`src/rtl/i2c_slave_regs.sv`:
```
// I2C target with a small register file, run from the system clock by sampling SCL/SDA.
// The bus side and a host port share the registers; a bus write wins a same-index collision.
module i2c_slave_regs #(
  parameter logic [6:0] SLAVE_ADDRESS = 7'h68,
  parameter int         NUM_REGS      = 16,
  localparam int        PW            = $clog2(NUM_REGS)
) (
  input  logic          clk,
  input  logic          reset_n,
  input  logic          scl_in,
  input  logic          sda_in,
  output logic          sda_out,
  input  logic [PW-1:0] host_addr,
  input  logic [7:0]    host_wdata,
  input  logic          host_we,
  output logic [7:0]    host_rdata,
  output logic          wr_strobe,
  output logic [PW-1:0] wr_index,
  output logic          busy,
  output logic [2:0]    status
);

  typedef enum logic [2:0] {
    IDLE     = 3'd0,
    ADDR     = 3'd1,
    ADDR_ACK = 3'd2,
    RX_BYTE  = 3'd3,
    RX_ACK   = 3'd4,
    TX_BYTE  = 3'd5,
    TX_ACK   = 3'd6,
    IGNORE   = 3'd7
  } state_t;

  state_t        state, state_d;
  logic [3:0]    bit_cnt, bit_cnt_d;
  logic [7:0]    shift, shift_d;
  logic          sda_d, busy_d;
  logic [PW-1:0] ptr, ptr_d;
  logic          first, first_d;
  logic          rw, rw_d;
  logic          bus_we;
  logic [7:0]    regs [NUM_REGS];

  logic scl_s1, scl_s2, scl_s3;
  logic sda_s1, sda_s2, sda_s3;
  logic scl_rise, scl_fall, start, stop;

  always_ff @(posedge clk or negedge reset_n) begin
    if (!reset_n) begin
      {scl_s1, scl_s2, scl_s3} <= 3'b111;
      {sda_s1, sda_s2, sda_s3} <= 3'b111;
    end else begin
      {scl_s1, scl_s2, scl_s3} <= {scl_in, scl_s1, scl_s2};
      {sda_s1, sda_s2, sda_s3} <= {sda_in, sda_s1, sda_s2};
    end
  end

  assign scl_rise = scl_s2 & ~scl_s3;
  assign scl_fall = ~scl_s2 & scl_s3;
  assign start    = scl_s2 & scl_s3 & sda_s3 & ~sda_s2;
  assign stop     = scl_s2 & scl_s3 & ~sda_s3 & sda_s2;
  assign status   = state;

  always_comb begin
    state_d   = state;
    bit_cnt_d = bit_cnt;
    shift_d   = shift;
    sda_d     = sda_out;
    ptr_d     = ptr;
    first_d   = first;
    rw_d      = rw;
    busy_d    = busy;
    bus_we    = 1'b0;
    // START/STOP override any bit activity seen in the same clock.
    if (start) begin
      sda_d     = 1'b1;
      bit_cnt_d = 4'd0;
      state_d   = ADDR;
    end else if (stop) begin
      sda_d   = 1'b1;
      busy_d  = 1'b0;
      state_d = IDLE;
    end else begin
      case (state)
        ADDR: begin
          if (scl_rise) begin
            shift_d   = {shift[6:0], sda_s2};
            bit_cnt_d = bit_cnt + 4'd1;
          end else if (scl_fall && bit_cnt == 4'd8) begin
            if (shift[7:1] == SLAVE_ADDRESS) begin
              sda_d   = 1'b0;
              rw_d    = shift[0];
              busy_d  = 1'b1;
              state_d = ADDR_ACK;
            end else begin
              busy_d  = 1'b0;
              state_d = IGNORE;
            end
          end
        end
        ADDR_ACK: begin
          if (scl_fall) begin
            bit_cnt_d = 4'd0;
            if (!rw) begin
              sda_d   = 1'b1;
              first_d = 1'b1;
              state_d = RX_BYTE;
            end else begin
              shift_d = regs[ptr];
              sda_d   = regs[ptr][7];
              state_d = TX_BYTE;
            end
          end
        end
        RX_BYTE: begin
          if (scl_rise) begin
            shift_d   = {shift[6:0], sda_s2};
            bit_cnt_d = bit_cnt + 4'd1;
          end else if (scl_fall && bit_cnt == 4'd8) begin
            sda_d     = 1'b0;
            bit_cnt_d = 4'd0;
            state_d   = RX_ACK;
            // The first byte after the address selects the register pointer.
            if (first) begin
              ptr_d   = shift[PW-1:0];
              first_d = 1'b0;
            end else begin
              bus_we = 1'b1;
              ptr_d  = ptr + 1'b1;
            end
          end
        end
        RX_ACK: begin
          if (scl_fall) begin
            sda_d   = 1'b1;
            state_d = RX_BYTE;
          end
        end
        TX_BYTE: begin
          if (scl_rise) begin
            bit_cnt_d = bit_cnt + 4'd1;
          end else if (scl_fall) begin
            if (bit_cnt == 4'd8) begin
              sda_d     = 1'b1;
              bit_cnt_d = 4'd0;
              ptr_d     = ptr + 1'b1;
              state_d   = TX_ACK;
            end else begin
              sda_d   = shift[6];
              shift_d = {shift[6:0], 1'b0};
            end
          end
        end
        TX_ACK: begin
          if (scl_rise && sda_s2) begin
            state_d = IGNORE;
          end else if (scl_fall) begin
            shift_d   = regs[ptr];
            sda_d     = regs[ptr][7];
            bit_cnt_d = 4'd0;
            state_d   = TX_BYTE;
          end
        end
        IGNORE:  sda_d = 1'b1;
        default: sda_d = 1'b1;
      endcase
    end
  end

  always_ff @(posedge clk or negedge reset_n) begin
    if (!reset_n) begin
      state     <= IDLE;
      bit_cnt   <= 4'd0;
      shift     <= 8'd0;
      sda_out   <= 1'b1;
      ptr       <= '0;
      first     <= 1'b0;
      rw        <= 1'b0;
      busy      <= 1'b0;
      wr_strobe <= 1'b0;
      wr_index  <= '0;
    end else begin
      state     <= state_d;
      bit_cnt   <= bit_cnt_d;
      shift     <= shift_d;
      sda_out   <= sda_d;
      ptr       <= ptr_d;
      first     <= first_d;
      rw        <= rw_d;
      busy      <= busy_d;
      wr_strobe <= bus_we;
      if (bus_we) wr_index <= ptr;
    end
  end

  // Host writes first so a bus commit to the same index overrides it.
  always_ff @(posedge clk or negedge reset_n) begin
    if (!reset_n) begin
      for (int i = 0; i < NUM_REGS; i++) regs[i] <= 8'd0;
      host_rdata <= 8'd0;
    end else begin
      if (host_we) regs[host_addr] <= host_wdata;
      if (bus_we)  regs[ptr]       <= shift;
      host_rdata <= regs[host_addr];
    end
  end

endmodule

```
`config.mk`:
```
export PLATFORM = ihp-sg13g2
export DESIGN_NAME = i2c_slave_regs
export DESIGN_NICKNAME = d
export VERILOG_FILES = /design/src/rtl/i2c_slave_regs.sv
export SDC_FILE = /design/constraint.sdc
export NUM_CORES = 1
export LEC_CHECK = 0
export BUFFER_PORTS_ARGS = -buffer_cell sg13g2_buf_2
export CAP_MARGIN = 20
export CORE_ASPECT_RATIO = 1.25
export CORE_MARGIN = 30
export CORE_UTILIZATION = 25
export DETAILED_ROUTE_END_ITERATION = 8
export SYNTH_ARGS = -nofsm -noshare
export SYNTH_HDL_FRONTEND = slang
export SYNTH_SLANG_ARGS = --single-unit
```
`constraint.sdc`:
```
create_clock -name clk -period 4.4 [get_ports clk]
set_clock_uncertainty 0.1 [all_clocks]
set_input_delay 0.44 -clock clk [delete_from_list [all_inputs] [get_ports clk]]
set_output_delay 0.44 -clock clk [all_outputs]
set_load 0.05 [all_outputs]
```
`ihp-sg13g2_excerpts/config.mk`:
```
# From ihp-sg13g2/config.mk (excerpt)
# A value set with ?= is a default, which the design's own settings replace.
export DONT_USE_CELLS += \
sg13g2_lgcp_1 \
sg13g2_sighold \
sg13g2_slgcp_1 \
sg13g2_dfrbp_2
export MIN_ROUTING_LAYER    ?= Metal2
export MAX_ROUTING_LAYER    ?= Metal5
```
`ihp-sg13g2_excerpts/tech.lef`:
```
# From ihp-sg13g2/lef/sg13g2_tech.lef (excerpt)
LAYER Metal2
  TYPE ROUTING ;
  DIRECTION VERTICAL ;
  PITCH 0.48 ;
  WIDTH 0.20 ;
END Metal2
LAYER Metal3
  TYPE ROUTING ;
  DIRECTION HORIZONTAL ;
  PITCH 0.42 ;
  WIDTH 0.20 ;
END Metal3
LAYER Metal4
  TYPE ROUTING ;
  DIRECTION VERTICAL ;
  PITCH 0.48 ;
  WIDTH 0.20 ;
END Metal4
LAYER Metal5
  TYPE ROUTING ;
  DIRECTION HORIZONTAL ;
  PITCH 0.42 ;
  WIDTH 0.20 ;
END Metal5
# From ihp-sg13g2/lef/sg13g2_stdcell.lef (excerpt)
SITE CoreSite
  CLASS CORE ;
  SIZE 0.48 BY 3.78 ;
END CoreSite
```
`ihp-sg13g2_excerpts/setRC.tcl`:
```
# From ihp-sg13g2/setRC.tcl (excerpt)
# kohm/um and pF/um, for estimates until the routed wires are extracted.
set_layer_rc -layer Metal2 -resistance 2.53519E-03 -capacitance 1.69121E-04
set_layer_rc -layer Metal3 -resistance 1.54329E-03 -capacitance 1.82832E-04
set_layer_rc -layer Metal4 -resistance 6.31424E-04 -capacitance 1.66454E-04
set_layer_rc -layer Metal5 -resistance 6.84051E-04 -capacitance 8.57431E-05
set_wire_rc -signal -resistance 2.07259E-03 -capacitance 1.73072E-04
set_wire_rc -clock -resistance 2.48603E-03 -capacitance 1.44812E-04
```
`ihp-sg13g2_excerpts/cells.lib`:
```
/* Excerpt of the cell library that the flow read, with its values unchanged. Cells: for some kinds
   of gate, the type with the most instances after synthesis. Some cells of the worst setup path
   after layout are included. Some of that path's arcs have their delay table, in full. Further
   tables are examples, with their first few index points only. Everything else is left out. */
/* ihp-sg13g2/lib/sg13g2_stdcell_typ_1p20V_25C.lib */
library (sg13g2_stdcell_typ_1p20V_25C) {
  delay_model : table_lookup;
  capacitive_load_unit (1,pf);
  leakage_power_unit : "1pW";
  time_unit : "1ns";
  voltage_unit : "1V";
  nom_temperature : 25;
  nom_voltage : 1.2;
  operating_conditions (sg13g2_stdcell_typ_1p20V_25C) {
    process : 1;
    temperature : 25;
    voltage : 1.2;
  }
  lu_table_template (TIMING_DELAY_7x7ds1) {
    variable_1 : input_net_transition;
    variable_2 : total_output_net_capacitance;
  }
  power_lut_template (passive_POWER_7x1ds1) {
    variable_1 : input_transition_time;
  }
  cell (sg13g2_a21oi_1) {
    area : 9.072;
    cell_leakage_power : 114.477;
    pin (Y) {
      direction : "output";
      function : "!((A1*A2)+B1)";
    }
    pin (A1) {
      direction : "input";
      capacitance : 0.00301392;
    }
    pin (A2) {
      direction : "input";
      capacitance : 0.00304949;
    }
    pin (B1) {
      direction : "input";
      capacitance : 0.00287829;
    }
  }
  cell (sg13g2_dfrbpq_1) {
    area : 48.9888;
    cell_leakage_power : 510.516;
    pin (Q) {
      direction : "output";
      function : "IQ";
    }
    pin (CLK) {
      direction : "input";
      capacitance : 0.00276968;
      internal_power () {
        rise_power (passive_POWER_7x1ds1) {
          index_1 ("0.0186, 0.0966, 0.174");
          values ( \
            "0.0110468, 0.0106605, 0.0106869" \
          );
        }
      }
    }
    pin (D) {
      direction : "input";
      capacitance : 0.00141962;
    }
    pin (RESET_B) {
      direction : "input";
      capacitance : 0.00508666;
    }
    ff (IQ,IQN) {
      clear : "RESET_B'";
      clocked_on : "CLK";
      next_state : "D";
    }
  }
  cell (sg13g2_mux2_1) {
    area : 18.144;
    cell_leakage_power : 246.339;
    pin (X) {
      direction : "output";
      function : "(!S*A0)+(S*A1)";
    }
    pin (A0) {
      direction : "input";
      capacitance : 0.00278055;
    }
    pin (A1) {
      direction : "input";
      capacitance : 0.00288461;
    }
    pin (S) {
      direction : "input";
      capacitance : 0.00505031;
    }
  }
  cell (sg13g2_nand3_1) {
    area : 9.072;
    pin (Y) {
      direction : "output";
      function : "!(A*B*C)";
      timing () {
        related_pin : "B";
        timing_sense : negative_unate;
        timing_type : combinational;
        cell_fall (TIMING_DELAY_7x7ds1) {
          index_1 ("0.0186, 0.0966, 0.174, 0.3294, 0.6408, 1.263, 2.5074");
          index_2 ("0.001, 0.0234, 0.039, 0.0648, 0.108, 0.18, 0.3");
          values ( \
            "0.0533148, 0.188643, 0.281644, 0.435409, 0.692412, 1.12095, 1.83511", \
            "0.0793009, 0.223065, 0.316535, 0.470481, 0.727995, 1.15692, 1.87092", \
            "0.0964369, 0.254611, 0.349713, 0.504202, 0.761771, 1.19054, 1.9057", \
            "0.119542, 0.308527, 0.411013, 0.569884, 0.82877, 1.25777, 1.97299", \
            "0.151558, 0.395689, 0.514605, 0.689952, 0.960926, 1.39386, 2.10871", \
            "0.19783, 0.52577, 0.675432, 0.886294, 1.19177, 1.65365, 2.38264", \
            "0.268195, 0.709684, 0.911292, 1.18024, 1.55747, 2.09096, 2.88425" \
          );
        }
      }
    }
    pin (A) {
      direction : "input";
      capacitance : 0.00287977;
    }
    pin (B) {
      direction : "input";
      capacitance : 0.00300949;
    }
    pin (C) {
      direction : "input";
      capacitance : 0.00297917;
    }
  }
  cell (sg13g2_nor2b_2) {
    area : 12.7008;
    pin (Y) {
      direction : "output";
      function : "!(A+!B_N)";
      timing () {
        related_pin : "A";
        timing_sense : negative_unate;
        timing_type : combinational;
        cell_rise (TIMING_DELAY_7x7ds1) {
          index_1 ("0.0186, 0.0966, 0.174, 0.3294, 0.6408, 1.263, 2.5074");
          index_2 ("0.001, 0.0468, 0.078, 0.1296, 0.216, 0.36, 0.6");
          values ( \
            "0.0307219, 0.166918, 0.257092, 0.405377, 0.653767, 1.06762, 1.75655", \
            "0.0513053, 0.202243, 0.292557, 0.441398, 0.690123, 1.10406, 1.79484", \
            "0.0617032, 0.235822, 0.327424, 0.476224, 0.724669, 1.13937, 1.82792", \
            "0.0761514, 0.293664, 0.394833, 0.548381, 0.797729, 1.21153, 1.90119", \
            "0.0947806, 0.380969, 0.505954, 0.681406, 0.944173, 1.36145, 2.05083", \
            "0.118572, 0.500238, 0.662401, 0.883606, 1.19224, 1.64553, 2.34493", \
            "0.148311, 0.654464, 0.874507, 1.16672, 1.56439, 2.11179, 2.89584" \
          );
        }
      }
    }
    pin (A) {
      direction : "input";
      capacitance : 0.00567165;
    }
    pin (B_N) {
      direction : "input";
      capacitance : 0.00268047;
    }
  }
}
```
# The excerpt's cells in the synthesized netlist
[synth_cells_by_type] cell_type="mux2_1" n=171 total_area_um2=3102.6
[synth_cells_by_type] cell_type="dfrbpq_1" n=170 total_area_um2=8328.1
[synth_cells_by_type] cell_type="a21oi_1" n=95 total_area_um2=861.8
[synth_cells_by_type] cell_type="nand3_1" n=23 total_area_um2=208.7
[synth_cells_by_type] cell_type="nor2b_2" n=2 total_area_um2=25.4
[synth_cells_by_type] cell_type="other types (28)" n=510 total_area_um2=6834.4
[synth_cells_by_type] cell_type="total" n=971 total_area_um2=19361.0

# Worst setup path after layout, arc by arc
# Extracted parasitics: loads include the wires, and delays are computed at the effective capacitance, not at the whole load.
[layout_launch] path_type="register to register" launch_clock_arrival_ns=0.2884
[layout_path_arcs] cell_type="dfrbpq_1" arc="CLK->Q" edges="rise->fall" wire_delay_in_ns=0.0000 input_transition_ns=0.0198 load_pF=0.0282 arc_delay_ns=0.2199 out_arrival_ns=0.5082
[layout_path_arcs] cell_type="nor2b_2" arc="A->Y" edges="fall->rise" wire_delay_in_ns=0.0006 input_transition_ns=0.0919 load_pF=0.0159 arc_delay_ns=0.0987 out_arrival_ns=0.6075
[layout_path_arcs] cell_type="nand3_1" arc="B->Y" edges="rise->fall" wire_delay_in_ns=0.0001 input_transition_ns=0.0901 load_pF=0.0300 arc_delay_ns=0.2593 out_arrival_ns=0.8669
[layout_path_arcs] cell_type="nor4_2" arc="C->Y" edges="fall->rise" wire_delay_in_ns=0.0005 input_transition_ns=0.2616 load_pF=0.0500 arc_delay_ns=0.4632 out_arrival_ns=1.3305
[layout_path_arcs] cell_type="buf_1" arc="A->X" edges="rise->rise" wire_delay_in_ns=0.0007 input_transition_ns=0.4666 load_pF=0.0342 arc_delay_ns=0.2530 out_arrival_ns=1.5842
[layout_path_arcs] cell_type="nand3_1" arc="A->Y" edges="rise->fall" wire_delay_in_ns=0.0006 input_transition_ns=0.1472 load_pF=0.0391 arc_delay_ns=0.3354 out_arrival_ns=1.9201
[layout_path_arcs] cell_type="buf_1" arc="A->X" edges="fall->fall" wire_delay_in_ns=0.0005 input_transition_ns=0.3434 load_pF=0.0267 arc_delay_ns=0.2036 out_arrival_ns=2.1242
[layout_path_arcs] cell_type="nor2_1" arc="B->Y" edges="fall->rise" wire_delay_in_ns=0.0002 input_transition_ns=0.0922 load_pF=0.0076 arc_delay_ns=0.0994 out_arrival_ns=2.2238
[layout_path_arcs] cell_type="a21oi_1" arc="B1->Y" edges="rise->fall" wire_delay_in_ns=0.0001 input_transition_ns=0.0891 load_pF=0.0075 arc_delay_ns=0.0635 out_arrival_ns=2.2874
[layout_capture] t_arrival_ns=2.2875 required_time_ns=4.4574 path_slack_ns=2.1699

==> impl_metrics.ini <==
[run_status]
status = finished with violations
violations = max-fanout violations

[global_route]
grt_usage_pct = 5.20
grt_antenna_before_repair = 0
grt_max_degree = 17
grt_pass1_vias = 8356
overflow = 0
grt_pass1_wl_um = 67100

[layout]
fin_util_pct = 28.0
final_cell_mix = mux2_1 (171), dfrbpq_1 (170), buf_1 (126), a21oi_1 (95)
nFillCells = 5006
finalNonFillerCells = 1073
nets = 1082
antenna_cells = 0
finalInstanceArea_sq_mm = 0.0216
register_area_sq_mm = 0.00833
syn_to_final_growth_pct = 11.5
final_common_cell = mux2_1
drive_gt1_share_pct = 9.23
multi_input_area_sq_mm = 0.00967

[die]
taps = 0
io_pins = 35
die_area_sq_mm = 0.115
coreArea_sq_mm = 0.0771
rows = 82
fp.dieW_um = 309
initial_core_util_pct = 25.1
die_y_um = 371

[synth]
avgSynthCellArea_sq_um = 19.9
yosysSeqAreaShare_pct = 43.0
synthCells = 971
syn-cell-area_sq_mm = 0.0194
synth_flop_cell = dfrbpq_1
yosys.cell_types.count = 33
yosysWarnings = 1
syn-num-nets = 988
synth-seq-cells = 170

[clocking]
numCtsBuffers = 49
root_buffer = buf_16
ctsHtreeMaxLevel = 5
clk_latency_ns = 0.29
clock_path_buffers = 3
cts_tree = built
postCtsResizedCells = 0
cts_setup_buffers = 0
cts.hold.buffers_added = 0
cts.sinks = 170
clk_pin_slew_ns = 0.02

[sta]
worstMarginPinSlew_ns = 1.12
rsz0062_at_grt = no
fanout_violations = 1
setup_ws_ns = 2.17
setup_tns_ns = 0
min_period_ns = 2.23
fmax_ghz = 0.448
slew_violations = 0
finalHoldViolations = 0
setup_violations = 0
final.period_utilization_pct = 50.7
slew_headroom_pct = 55.4

[routing]
dr_wl_metal4_um = 2770
drt_iter0_drc = 628
wl_metal3_um = 20600
routedWlPerCell_um = 42.5
final_antenna_net_count = 0
firstDrtPassIters = 4
drcViolationCount = 0
via_count = 8317
via_per_inst = 7.75
drt-metal2-wl_um = 22200
routed_wl_um = 45600

[pwr]
power.leakage_uw = 3.62
peakVddDrop_mv = 4.69
powerDensity_mw_per_mm2 = 291

[place]
dp.cells = 1014
place.gp.congestion = 0.490
port_buffers = 34
place_area_sq_mm = 0.0193
dp_slack_ns = 2.03
dp_hpwl_um = 33900

[setup_path]
worstSetupPathType = reg -> reg
worstRegToRegCells = 8
crit_required_ns = 4.46
arrival_ns = 2.29
crit_path_max_fanout = 8
cp-start-kind = register
end_kind = register

[run]
cap_violations = 0

[min_path]
hold_depth = 0
hold_class = reg -> reg
==> per-stage QoR <==
stage	power [uW]	hold WS (ns)
after CTS	6270	0.0951
after floorplan	3620	0.0836
final	6280	0.0935
after global routing	6490	0.0993
after detailed placement	4010	0.0896
after global placement	3990	0.0887
==> power by group <==
part           total [uW]  switching [uW]  internal [uW]
sequential           2770             219           2550
clock                2250             626           1620
combinational        1270             680            586
total                6280            1530           4750
==> registers in the layout, summed over array words and instances, names as in the netlist, 3 cells and up <==
register,count
shift,8
host_rdata,8
bit_cnt,4
ptr,4
wr_index,4
status,3
regs,128
==> critical path, cell delays in order (launching register included) <==
cell and delay (ns):
dfrbpq_1 0.22, nor2b_2 0.10, nand3_1 0.26, nor4_2 0.46
buf_1 0.25, nand3_1 0.34, buf_1 0.20, nor2_1 0.10
a21oi_1 0.06
==> synthesized netlist by cell type (all sizes together), types with 12 or more instances <==
cell	count	area (sq um)
mux2	171	3100
dfrbpq	170	8330
buf	117	1280
a21oi	95	862
nor2	72	526
mux4	71	2710
nand2	57	443
o21ai	54	490
nor2b	50	461
nand3	23	209
inv	15	81.6
a22oi	12	130
nor3	12	131
==> logic make-up after synthesis <==
family          count (synthesis)  share of synthesized area, %
xor+xnor                        1                        0.0750
buf+inv                       132                          7.04
compound gates                177                          8.80
flops                         170                          43.0
simple gates                  249                          11.1
mux                           242                          30.0
==> layout make-up <==
| class | count | share of cell area [%] |
|---|---|---|
| Clock buffer | 49 | 10.3 |
| Multi-Input combinational cell | 669 | 44.8 |
| Timing Repair Buffer | 160 | 5.67 |
| Inverter | 15 | 0.378 |
| Sequential cell | 170 | 38.6 |
| Clock inverter | 10 | 0.252 |
==> layer usage <==
layer	track usage (%)	vias up	share of wire, %
Metal1	-	3910	-
Metal2	12.6	4057	49
Metal3	8.32	348	45
Metal4	0.249	2	6.1
Metal5	0	-	0.055
==> path summary, 6_finish.rpt <==
path / start / end / slack [ns]
max: bit_cnt[0] / regs[118] / 2.17
min: sda_s1 / sda_s2 / 0.09
max reg2reg: bit_cnt[0] / regs[118] / 2.17
min reg2reg: sda_s1 / sda_s2 / 0.09
max in group asynchronous: reset_n / regs[57] / 2.63
min in group asynchronous: reset_n / host_rdata[0] / 0.31
(Power assumes the default switching activity.)
